File: src/rtl/mem_arbiter.sv
// rtl/mem_arbiter.sv - single-port memory bus arbiter between IMEM fetch and DMEM load/store
//
// Purpose:
//   Shares one unified memory bus between the core's instruction fetch port
//   and its load/store port. Only one bus transaction is outstanding at a
//   time. Returned data is held on the port outputs until the whole pipeline
//   advances (a clock edge with stall_o low). A single global stall goes to
//   the hazard unit.
//
// Optional feature:
//   MEM_ARB_PERF_EN - adds saturating performance counters perf_stall_cyc_o
//   (cycles with stall_o high) and perf_conflict_o (IDLE cycles in which both
//   ports are pending).
//
// Parameters:
//   DMEM_PRIO  1: DMEM wins simultaneous new requests, 0: IMEM wins
//   ADDR_W     bus address width
//
// Ports:
//   clk            core clock
//   rst_i          synchronous active-low reset
//   imem_rd_en_i   fetch request (level)
//   imem_addr_i    fetch address
//   imem_data_o    fetched instruction (held)
//   dmem_rd_en_i   load request (level)
//   dmem_wr_en_i   store request (level)
//   dmem_addr_i    load/store address
//   dmem_data_i    store data
//   dmem_size_i    access size (byte/half/word)
//   dmem_data_o    load data (held)
//   stall_o        global pipeline stall
//   mem_req_o      bus request
//   mem_we_o       bus write
//   mem_addr_o     bus address
//   mem_wdata_o    bus write data
//   mem_size_o     bus size (2'b10 for fetches)
//   mem_gnt_i      bus accepted the request this cycle
//   mem_rvalid_i   bus response (read data or write ack)
//   mem_rdata_i    bus read data
//   perf_stall_cyc_o, perf_conflict_o  (MEM_ARB_PERF_EN only)

module mem_arbiter #(
  parameter bit DMEM_PRIO = 1'b1,
  parameter int ADDR_W    = 32
) (
  input  logic              clk,
  input  logic              rst_i,
  input  logic              imem_rd_en_i,
  input  logic [ADDR_W-1:0] imem_addr_i,
  output logic [31:0]       imem_data_o,
  input  logic              dmem_rd_en_i,
  input  logic              dmem_wr_en_i,
  input  logic [ADDR_W-1:0] dmem_addr_i,
  input  logic [31:0]       dmem_data_i,
  input  logic [1:0]        dmem_size_i,
  output logic [31:0]       dmem_data_o,
  output logic              stall_o,
  output logic              mem_req_o,
  output logic              mem_we_o,
  output logic [ADDR_W-1:0] mem_addr_o,
  output logic [31:0]       mem_wdata_o,
  output logic [1:0]        mem_size_o,
  input  logic              mem_gnt_i,
  input  logic              mem_rvalid_i,
  input  logic [31:0]       mem_rdata_i
`ifdef MEM_ARB_PERF_EN
  ,
  output logic [31:0]       perf_stall_cyc_o,
  output logic [31:0]       perf_conflict_o
`endif
);

  typedef enum logic [1:0] {
    ST_IDLE = 2'd0,
    ST_REQ  = 2'd1,
    ST_RSP  = 2'd2
  } state_t;

  state_t            state_q, state_d;
  logic              owner_d_q, owner_d_d;   // 1: DMEM owns the bus transaction
  logic              i_done_q, i_done_d;
  logic              d_done_q, d_done_d;
  logic              mem_req_q, mem_req_d;
  logic              mem_we_q, mem_we_d;
  logic [ADDR_W-1:0] mem_addr_q, mem_addr_d;
  logic [31:0]       mem_wdata_q, mem_wdata_d;
  logic [1:0]        mem_size_q, mem_size_d;
  logic [31:0]       imem_data_q, imem_data_d;
  logic [31:0]       dmem_data_q, dmem_data_d;

  logic i_pend;
  logic d_pend;
  logic stall;

  // A port is pending until its result has been delivered; the done flag
  // masks a still-asserted request until the pipeline actually advances.
  assign i_pend = imem_rd_en_i && !i_done_q;
  assign d_pend = (dmem_rd_en_i || dmem_wr_en_i) && !d_done_q;
  assign stall  = i_pend || d_pend;

  always_comb begin
    state_d     = state_q;
    owner_d_d   = owner_d_q;
    i_done_d    = i_done_q;
    d_done_d    = d_done_q;
    mem_req_d   = mem_req_q;
    mem_we_d    = mem_we_q;
    mem_addr_d  = mem_addr_q;
    mem_wdata_d = mem_wdata_q;
    mem_size_d  = mem_size_q;
    imem_data_d = imem_data_q;
    dmem_data_d = dmem_data_q;

    // Pipeline advanced: every request seen from now on is a new one.
    if (!stall) begin
      i_done_d = 1'b0;
      d_done_d = 1'b0;
    end

    case (state_q)
      ST_IDLE: begin
        if (d_pend && (DMEM_PRIO || !i_pend)) begin
          state_d     = ST_REQ;
          owner_d_d   = 1'b1;
          mem_req_d   = 1'b1;
          mem_we_d    = dmem_wr_en_i;
          mem_addr_d  = dmem_addr_i;
          mem_wdata_d = dmem_data_i;
          mem_size_d  = dmem_size_i;
        end else if (i_pend) begin
          state_d     = ST_REQ;
          owner_d_d   = 1'b0;
          mem_req_d   = 1'b1;
          mem_we_d    = 1'b0;
          mem_addr_d  = imem_addr_i;
          mem_wdata_d = 32'd0;
          mem_size_d  = 2'b10;
        end
      end

      ST_REQ: begin
        // Bus fields stay frozen until the slave accepts.
        if (mem_gnt_i) begin
          mem_req_d = 1'b0;
          state_d   = ST_RSP;
        end
      end

      ST_RSP: begin
        if (mem_rvalid_i) begin
          state_d = ST_IDLE;
          // A done flag set here wins over the advance-clear above; a
          // squashed request's flag then drops at the next low-stall edge.
          if (owner_d_q) begin
            d_done_d = 1'b1;
            if (!mem_we_q) begin
              dmem_data_d = mem_rdata_i;
            end
          end else begin
            i_done_d    = 1'b1;
            imem_data_d = mem_rdata_i;
          end
        end
      end

      default: begin
        state_d = ST_IDLE;
      end
    endcase
  end

  always_ff @(posedge clk) begin
    if (!rst_i) begin
      state_q     <= ST_IDLE;
      owner_d_q   <= 1'b0;
      i_done_q    <= 1'b0;
      d_done_q    <= 1'b0;
      mem_req_q   <= 1'b0;
      mem_we_q    <= 1'b0;
      mem_addr_q  <= '0;
      mem_wdata_q <= 32'd0;
      mem_size_q  <= 2'b00;
      imem_data_q <= 32'd0;
      dmem_data_q <= 32'd0;
    end else begin
      state_q     <= state_d;
      owner_d_q   <= owner_d_d;
      i_done_q    <= i_done_d;
      d_done_q    <= d_done_d;
      mem_req_q   <= mem_req_d;
      mem_we_q    <= mem_we_d;
      mem_addr_q  <= mem_addr_d;
      mem_wdata_q <= mem_wdata_d;
      mem_size_q  <= mem_size_d;
      imem_data_q <= imem_data_d;
      dmem_data_q <= dmem_data_d;
    end
  end

  assign stall_o     = stall;
  assign mem_req_o   = mem_req_q;
  assign mem_we_o    = mem_we_q;
  assign mem_addr_o  = mem_addr_q;
  assign mem_wdata_o = mem_wdata_q;
  assign mem_size_o  = mem_size_q;
  assign imem_data_o = imem_data_q;
  assign dmem_data_o = dmem_data_q;

`ifdef MEM_ARB_PERF_EN
  logic [31:0] perf_stall_cyc_q, perf_stall_cyc_d;
  logic [31:0] perf_conflict_q, perf_conflict_d;

  always_comb begin
    perf_stall_cyc_d = perf_stall_cyc_q;
    perf_conflict_d  = perf_conflict_q;
    if (stall && (perf_stall_cyc_q != 32'hFFFF_FFFF)) begin
      perf_stall_cyc_d = perf_stall_cyc_q + 32'd1;
    end
    if ((state_q == ST_IDLE) && i_pend && d_pend &&
        (perf_conflict_q != 32'hFFFF_FFFF)) begin
      perf_conflict_d = perf_conflict_q + 32'd1;
    end
  end

  always_ff @(posedge clk) begin
    if (!rst_i) begin
      perf_stall_cyc_q <= 32'd0;
      perf_conflict_q  <= 32'd0;
    end else begin
      perf_stall_cyc_q <= perf_stall_cyc_d;
      perf_conflict_q  <= perf_conflict_d;
    end
  end

  assign perf_stall_cyc_o = perf_stall_cyc_q;
  assign perf_conflict_o  = perf_conflict_q;
`endif

endmodule

File: config.mk
export PLATFORM = asap7
export DESIGN_NAME = mem_arbiter
export DESIGN_NICKNAME = d
export VERILOG_FILES = /design/src/rtl/mem_arbiter.sv
export SDC_FILE = /design/constraint.sdc
export NUM_CORES = 1
export LEC_CHECK = 0
export BUFFER_PORTS_ARGS = -buffer_cell BUFx2_ASAP7_75t_R
export CORE_MARGIN = 1
export CORE_UTILIZATION = 35
export CORNER = BC
export DETAILED_ROUTE_END_ITERATION = 8
export GPL_ROUTABILITY_DRIVEN = 0
export MAX_ROUTING_LAYER = M5
export PLACE_DENSITY = 0.64
export SETUP_SLACK_MARGIN = 50.0
export SYNTH_ARGS = -nofsm -noshare
export SYNTH_HDL_FRONTEND = slang
export SYNTH_SLANG_ARGS = --single-unit
File: constraint.sdc
# times in ps, capacitances in fF
create_clock -name clk -period 270 [get_ports clk]
set_clock_uncertainty 20 [all_clocks]
set_input_delay 40.5 -clock clk [delete_from_list [all_inputs] [get_ports clk]]
set_output_delay 40.5 -clock clk [all_outputs]
set_load 0.5 [all_outputs]
==> results of run 1 <==
## flip-flops by register name, indices dropped and copies added, names as in the netlist, 2 cells and up
signal	count
mem_wdata_o	32
mem_size_o	2
dmem_data_o	32
mem_addr_o	32
imem_data_o	32
state_q	2
## layout make-up
type                    instances  area, sq um
clock inverters                11         1.21
well taps                     114         3.32
fillers                      1228          113
multi-input cells             351         34.9
clock buffers                  21         4.34
repair buffers                472         35.4
inverters                     139         6.09
flip-flops and latches        137         40.0
## path summary, 6_finish.rpt
| check | to | slack [ps] | depth (start not counted) |
|---|---|---|---|
| worst max-delay path | stall_o | 44 | 4 |
| worst min-delay path | dmem_data_o[16] | 3 | 4 |
| worst max register to register | dmem_data_o[27] | 57 | 5 |
| worst min register to register | imem_data_o[7] | 32 | 2 |
## placed cells by master (no fill, tap or decap), types with 2 or more instances in the layout
cell type	instances
OAI21x1_ASAP7_75t_R	2
INVx3_ASAP7_75t_R	5
BUFx12_ASAP7_75t_R	2
BUFx6f_ASAP7_75t_R	3
AND2x2_ASAP7_75t_R	68
OR2x2_ASAP7_75t_R	33
AND3x1_ASAP7_75t_R	2
BUFx2_ASAP7_75t_R	448
OA211x2_ASAP7_75t_R	99
OA21x2_ASAP7_75t_R	4
AO21x1_ASAP7_75t_R	35
NAND2x1_ASAP7_75t_R	66
BUFx4f_ASAP7_75t_R	2
INVx5_ASAP7_75t_R	4
DFFHQNx1_ASAP7_75t_R	136
AO32x1_ASAP7_75t_R	34
AND4x1_ASAP7_75t_R	2
BUFx10_ASAP7_75t_R	16
INVx1_ASAP7_75t_R	138
NOR2x1_ASAP7_75t_R	2
BUFx8_ASAP7_75t_R	2
BUFx3_ASAP7_75t_R	17
## logic make-up (layout without fill, tap and decap cells)
group,Yosys count,in the layout,synth area share (%)
buffers and inverters,190,643,11.9
and+or+nand+nor,176,176,18.3
AOI/OAI and AO/OA,175,175,22.8
DFF,137,137,47.0
## per-stage QoR
step / utilization, % / area [sq um] / power (mW) / instances / hold slack (ps)
detailed placement: 44.1 / 105 / 1.20 / 1024 / 31.3
global placement: 44.1 / 105 / 1.20 / 1024 / 31.2
CTS: 52.2 / 125 / 2.08 / 1237 / 1.09
finish: 52.5 / 125 / 2.07 / 1245 / 2.58
global route: 52.5 / 125 / 2.13 / 1245 / 0.195
floorplan: - / 84.9 / 1.09 / 678 / 28.7
## where the power goes
group	switching (mW)	total, mW	internal (mW)
combinational	0.155	0.387	0.232
clock	0.345	0.825	0.479
sequential	0.0262	0.860	0.834
total	0.526	2.07	1.55
## critical path, cell delays in order (launching register included)
cell	delay, ps
DFFHQNx1_ASAP7_75t_R	39
OA21x2_ASAP7_75t_R	20
BUFx16f_ASAP7_75t_R	16
OR2x2_ASAP7_75t_R	16
BUFx3_ASAP7_75t_R	13
## layer usage
| layer | vias to the layer above | part of all wire [%] |
|---|---|---|
| M1 | 3088 | - |
| M3 | 572 | 43 |
| M2 | 3846 | 39 |
| M6 | 0 | 0 |
| M4 | 146 | 12 |
| M7 | - | 0 |
| M5 | 0 | 5.3 |
## timing repair
action | 4_1_cts | 5_1_grt
cloned | 2 | 0
hold buffers | 171 | 8
hold endpoints to repair | 136 | 6
setup buffers | 8 | 0
gates resized for setup | 3 | 4
setup endpoints to repair | 1 | 16
pin swaps | 2 | 0
==> impl_summary.md, run 1 <==
Timing
Setup repair after global routing could not meet its margin everywhere. At the pin with the least slew margin, the transition time is 139 ps. The maximum achievable frequency is 4420 MHz. Dividing the final minimum period by the clock period gives 83.8%.

The final setup violation count is 0. In this run the tightest slew margin relative to its limit is 56.5%. The final number of max-transition violations came to 0. Adding up every negative setup slack in the final design gives 0 ps. The total count of hold-check failures in the final report came to 0. The final critical-path setup slack is 43.7 ps. After layout, the minimum clock period comes to 226 ps.

Logic synthesis
Synthesis inferred 137 register bits. The average size of a mapped cell is 0.125 sq um. Synthesis instantiated 22 different standard cells from the library. The prevailing post-synth register cell is DFFHQNx1_ASAP7_75t_R. The post-synth design cell area is 84.9 sq um. By area the synthesized netlist is led by DFFHQNx1_ASAP7_75t_R 47%, OA211x2_ASAP7_75t_R 14%, INVx1_ASAP7_75t_R 7.1%.

The synthesis warning total is 1. The share of synthesized flip-flops with an asynchronous set or reset is 0%. By count the netlist is led by 138 x INVx1_ASAP7_75t_R, 137 x DFFHQNx1_ASAP7_75t_R, 99 x OA211x2_ASAP7_75t_R, 68 x AND2x2_ASAP7_75t_R, 66 x NAND2x1_ASAP7_75t_R.

When the netlist entered floorplanning its net count stood at 815. INVx1_ASAP7_75t_R is the most common cell in the netlist. The synthesized netlist cell count is 678.

Summing the sequential cell areas from Yosys gives 47.0% of the chip area. After synthesis, the largest area contributor takes up 47.0% of total cell area. The largest total area in the synthesized netlist belongs to DFFHQNx1_ASAP7_75t_R.

Worst setup path
The worst setup path is launched from a flip-flop. Tracing the worst setup path back leads to its startpoint at d_done_q. The startpoint of the worst register-to-register path is state_q[0]. The maximum fanout encountered on the critical timing path is 2. The worst endpoint data arrival time is 166 ps. For the worst setup path, the data required time is 210 ps. The worst setup path is captured at a primary output. The kind of critical path is reg -> out.

Die
The floorplan has 57 rows. The die covers 309 sq um. Measured along the x axis, the die boundary spans 17.6 microns. The placeable core area is 239 sq um. The number of primary I/O pins is 270. The height of the die is 17.6 microns. Once the floorplan was initialized, standard cells occupied 35.6% of the core.

GRT
After global routing the overflow that remains totals 0. In the global route stage, M2 resource usage came out at 19.6%. The global routing M3 resource utilization is 15.8%. The M4 layer usage reported by global route is 4.26%. The via count of the first global-routing pass was 7,388. The busiest metal layer after global routing is M2.

Entering global routing, the biggest net connects 73 pins. Global routing used 11.3% of the available tracks across all layers. The global-route wire length before repair is 3.49 mm.

Placed design
Buffers placed on the I/O ports in this run total 269. The HPWL reported at the end of detailed placement is 1.48 mm. OpenSTA, run right after detailed placement, puts the worst setup slack at 45.5 ps.

Drt
The total wire length is 2.22 mm. After detailed routing, the M3 layer carries 964 microns of wire. The detail-routed via count per cell is 6.15.

After the first detailed-routing iteration, the DRC count stood at 175. For this block, wires on M2 add up to 863 microns. The post-detailed-route count of antenna-violating nets is 0.

The total number of vias is 7,652. The number of detailed-route iterations in the first pass is 6. The number of remaining DRC errors is 0. The wire length per cell after detailed routing is 1.78 microns. The wire length on M4 is 275 microns.

CTS
Counting the buffers created by CTS gives 17. The clock tree from TritonCTS is done. The clock passes through at most 2 buffers. The cell sitting at the root of the clock tree is a BUFx4_ASAP7_75t_R. The number of sinks handled by clock tree synthesis is 137. After clock tree synthesis, the clock-pin slew on the worst setup and hold paths is 13 ps. The clock tree synthesis step divided the H-tree into 4 levels. The insertion delay to the later sink of the worst-skew pair is 61 ps.

Run status
The flow ran to the end, and the final reports show no timing, DRC or antenna violations.

Power
For this design the ratio of total power to cell area is 16,500 nW/um^2. The highest ir drop seen on vdd is 4930 uV. The leakage power summed over all cells is 81.7 nW.

Cells and area
The number of nets at the end of the flow is 1,255. Relative to the synthesized area, the layout overhead comes to 47.5%. The fraction of final layout cells sized beyond drive strength 1 is 63.0%.

The repair_antennas step left the layout with diodes totalling 0.

Worst hold path
The worst hold path begins at mem_rdata_i[16]. The class of the most critical hold timing path is in -> reg.

Job
The number of violations of the max-capacitance limit is 0.
Power figures use the tool's default switching activity.
==> run 2, diff against run 1 <==
--- a/config.mk
+++ b/config.mk
@@ -5,6 +5,7 @@
 export SDC_FILE = /design/constraint.sdc
 export NUM_CORES = 1
 export LEC_CHECK = 0
+export ABC_AREA = 1
 export BUFFER_PORTS_ARGS = -buffer_cell BUFx2_ASAP7_75t_R
 export CORE_MARGIN = 1
 export CORE_UTILIZATION = 35
@@ -12,7 +13,7 @@
 export DETAILED_ROUTE_END_ITERATION = 8
 export GPL_ROUTABILITY_DRIVEN = 0
 export MAX_ROUTING_LAYER = M5
-export PLACE_DENSITY = 0.64
+export PLACE_DENSITY = 0.62
 export SETUP_SLACK_MARGIN = 50.0
 export SYNTH_ARGS = -nofsm -noshare
 export SYNTH_HDL_FRONTEND = slang
==> constraint.sdc (replaced) <==
# times in ps, capacitances in fF
create_clock -name clk -period 230 [get_ports clk]
set_clock_uncertainty 20 [all_clocks]
set_input_delay 34.5 -clock clk [delete_from_list [all_inputs] [get_ports clk]]
set_output_delay 34.5 -clock clk [all_outputs]
set_load 0.5 [all_outputs]
==> impl_summary.md, run 2 <==
Timing
The worst hold slack after final layout is 1.81 ps (was 2.58 ps). The total negative slack for setup checks is 0 ps (unchanged). The shortest clock period the worst path allows after layout is 222 ps. The slew at the pin closest to its max-slew limit is 125 ps (was 139 ps).

The final number of max-transition violations is 0 (unchanged). The headroom to the max-slew limit was 61.0% (was 56.5%). The total count of hold-check failures in the final report is 0 (unchanged). The final setup violation count is 0 (unchanged). Dividing the final minimum period by the clock period gives 96.3%.

For this run, the top clock speed supported by timing is 4510 MHz. Unrepaired setup endpoints after global routing: true (unchanged).

CTS
The clock root buffer was BUFx4_ASAP7_75t_R (unchanged). The clock tree from TritonCTS is done (unchanged). The insertion delay to the later sink of the worst-skew pair is 61 ps (about the same). The number of sinks handled by clock tree synthesis is 137 (unchanged). The clock-pin slew of the registers on the worst-case setup and hold paths came to 15 ps (was 13 ps).

The maximum number of buffers from clock root to sink is 2 (unchanged). The TritonCTS buffer count was 17 (unchanged). The H-tree depth was 4 (unchanged).

Drt
The total number of vias was 10.5k (was 7,652). The number of detailed-route iterations in the first pass is 4 (was 6). The wire length on M4 is 362 microns (was 275 microns). The post-detailed-route count of antenna-violating nets is 0 (unchanged). The total wire length is 3.52 mm (was 2.22 mm). The highest routed metal layer is M5 (unchanged). The number of remaining DRC errors is 0 (unchanged). The detail-routed via count per cell was 5.94 (was 6.15).

The wire length per cell after detailed routing is 1.99 microns (was 1.78 microns). The DRC marker count from the first detailed-route iteration is 117 (was 175). The length of routed wiring on M2 is 1.21 mm (was 863 microns). The routed length on M3 is 1.83 mm (was 964 microns).

Die
The count of standard-cell rows is 62 (was 57). The overall die width was 18.9 microns (was 17.6 microns). The number of primary I/O pins is 270 (unchanged). The height of the die was 18.9 microns (was 17.6 microns).

The placeable core area is 281 sq um (was 239 sq um). The overall die area is 356 sq um (was 309 sq um). The initial core utilization is 35.4% (was 35.6%).

Power
The share of total power consumed by net switching was 30.6% (was 25.4%). The share of total power in combinational logic is 31.0% (was 18.7%). The internal power summed over all cells is 2.03 mW (was 1.55 mW).

The share of total power in sequential cells is 34.4% (was 41.5%). The highest ir drop seen on vdd is 5740 uV (was 4930 uV). The net switching power of the design is 0.892 mW (was 0.526 mW). The leakage power summed over all cells is 136 nW (was 81.7 nW). The power density over the cells is 15,700 nW/um^2 (was 16,500 nW/um^2). The total power came to 2.92 mW (was 2.07 mW). The share of total power in the clock network is 34.6% (was 39.8%).

Logic synthesis
The proportion of synthesized chip area in sequential cells came to 40.1% (was 47.0%). The synthesis warning total is 1 (unchanged). The synthesized netlist cell count is 812 (was 678). The post-synth net total is 949 (was 815). Area contributors post-synth: DFFHQNx1_ASAP7_75t_R 40%, AOI21x1_ASAP7_75t_R 11%, NAND2x1_ASAP7_75t_R 8.7% (was DFFHQNx1_ASAP7_75t_R 47%, OA211x2_ASAP7_75t_R 14%, INVx1_ASAP7_75t_R 7.1%). Top cell types by occurrence after synthesis: 171 x INVx1_ASAP7_75t_R, 137 x DFFHQNx1_ASAP7_75t_R, 99 x NAND2x1_ASAP7_75t_R, 98 x AOI21x1_ASAP7_75t_R, 72 x OA21x2_ASAP7_75t_R (was 138 x INVx1_ASAP7_75t_R, 137 x DFFHQNx1_ASAP7_75t_R, 99 x OA211x2_ASAP7_75t_R, 68 x AND2x2_ASAP7_75t_R, 66 x NAND2x1_ASAP7_75t_R).

The most instantiated library cell after synthesis is INVx1_ASAP7_75t_R (unchanged). The share of synthesized flip-flops with an asynchronous set or reset is 0% (unchanged). The average size of a mapped cell is 0.123 sq um (was 0.125 sq um).

The post-synthesis sequential element count is 137 (unchanged). The post-synth design cell area is 99.6 sq um (was 84.9 sq um). The dominant cell type by area after synthesis is DFFHQNx1_ASAP7_75t_R (unchanged). The area share of the leading cell type in the synthesized netlist was 40.1% (was 47.0%). The number of distinct library cells after synthesis is 17 (was 22).

The prevailing post-synth register cell is DFFHQNx1_ASAP7_75t_R (unchanged).

Worst setup path
The element type at the critical path end is a flip-flop (was primary output). The cell seen most often among critical-path stages is BUFx6f_ASAP7_75t_R. Cell Chain, Critical Path: OAI21x1, BUFx3, BUFx6f, BUFx6f, AOI21x1, BUFx6f, BUFx6f, BUFx16f, OAI21x1, AOI21x1 (was OA21x2, BUFx16f, OR2x2, BUFx3). The maximum fanout encountered on the critical timing path is 7 (was 2). The kind of critical path is reg -> reg (was reg -> out). The cell with the largest stage delay on the worst path is DFFHQNx1_ASAP7_75t_R (unchanged).

The critical path's largest stage delay was 42 ps (was 39 ps). The nature of the critical path startpoint is a flip-flop (unchanged). The count of buffer and inverter cells on the critical path is 6 (was 2). The gate family responsible for the most delay along the worst path is buffers and inverters (was flip-flops).

The worst endpoint data arrival time is 254 ps (was 166 ps). The data required time at the worst endpoint is 262 ps (was 210 ps).

Worst hold path
The class of the most critical hold timing path is in -> reg (unchanged).

Cells and area
The number of nets at the end of the flow was 1,769 (was 1,255). The final antenna diode count is 0 (unchanged). The signed area change from the synthesized netlist to the final layout came to 87.1% (was 47.5%). The area taken by multi-input logic gates is 52.6 sq um (was 34.9 sq um).

The most common library cell in the layout ignoring fill and taps is BUFx2_ASAP7_75t_R (unchanged). The fraction of final layout cells sized beyond drive strength 1 is 67.2% (was 63.0%). The flip-flop and latch area was 40.0 sq um (about the same).

Commonest cells after routing, fill and taps aside: 504 x BUFx2_ASAP7_75t_R, 288 x BUFx3_ASAP7_75t_R, 135 x DFFHQNx1_ASAP7_75t_R (was 448 x BUFx2_ASAP7_75t_R, 138 x INVx1_ASAP7_75t_R, 136 x DFFHQNx1_ASAP7_75t_R). The final-layout fill cell count is 1,229 (was 1,228). The summed area of non-filler cells in the final layout came to 186 sq um (was 125 sq um).

GRT
The total global-route track usage is 13.2% (was 11.3%). The via count of the first global-routing pass is 9,304 (was 7,388). The pin count of the biggest net entering global routing is 34 (was 73).

The global-route wire length before repair is 4.67 mm (was 3.49 mm). The aggregate global routing overflow was 0 (unchanged).

Placed design
The placement-stage cell area came to 122 sq um (was 105 sq um). The count of port buffers added during placement is 269 (unchanged). The HPWL reported at the end of detailed placement is 1.69 mm (was 1.48 mm).

Run status
Outcome: finished clean (unchanged).

Job
The number of violations of the max-capacitance limit is 0 (unchanged).
==> run 2: changes by cell type in the layout (fill, tap and decap cells not counted), sizes merged, moves of 35 or more <==
cell   before  now
NOR2        2   42
OA21        4   72
BUF       493  874
OA211      99    0
AND2       69   34
OAI21       2   65
AOI21       1   98
==> run 2: layer usage <==
layer | track usage (%) | vias to the layer above
M1 | - | 4132
M2 | 20.8 | 5571
M3 | 20.7 | 670
M4 | 5.11 | 143
M5 | 2.77 | 0
M6 | - | 0
M7 | - | -
==> run 2: repair_timing <==
item / CTS / global route
endpoints found under the hold margin: 137 / 64
gates cloned: 22 / 9
setup buffers: 90 / 78
resized for setup: 177 / 189
setup endpoints to repair: 242 / 267
pin swaps: 37 / 57
hold buffers: 265 / 100
==> run 2: cell families (layout without fill, tap and decap cells) <==
group	Yosys count	count (layout)	synth area share, %
compound gates	236	236	26.6
flops	137	137	40.1
simple gates	212	212	21.2
buf+inv	227	1060	12.1
==> run 2: final timing paths <==
check | from | end | slack, ps | cells after the start
worst min-delay path | dmem_data_i[26] | mem_wdata_o[26] | 2 | 5
worst max-delay path | d_done_q | mem_addr_o[20] | 8 | 10
worst min register to register | dmem_data_o[5] | dmem_data_o[5] | 25 | 3
worst max register to register | d_done_q | mem_addr_o[20] | 8 | 10
==> run 2: power groups by stage <==
stage,sequential (mW),clock [mW],combinational (mW)
finish,1.01,1.01,0.904
global route,1.01,1.05,0.932
CTS,1.00,1.02,0.756
detailed placement,1.03,0,0.474
global placement,1.03,0,0.474
floorplan,1.03,0,0.320
==> run 2: area by class of cell <==
type                            instances  area share [%]
Tap cell                              124            1.94
Clock buffer                           18            2.04
Clock inverter                         14            1.39
Inverter                              172            4.48
Timing Repair Buffer                  856            40.5
Multi-Input combinational cell        448            28.2
Sequential cell                       137            21.5
==> run 2: stage by stage <==
stage / cells / utilization, % / setup slack, ps
2_1_floorplan: 812 / - / 46.3
3_3_place_gp: 1173 / 43.3 / 32.8
3_5_place_dp: 1173 / 43.3 / 32.1
4_1_cts: 1582 / 58.5 / 8.26
5_1_grt: 1769 / 66.3 / 2.90
6_report: 1769 / 66.3 / 8.47
==> run 2: worst register-to-register path: cells and delay by family (launching register included) <==
kind / cells / stage delay (ps)
DFF: 1 / 42
buffers and inverters: 6 / 97
AOI/OAI and AO/OA: 4 / 54
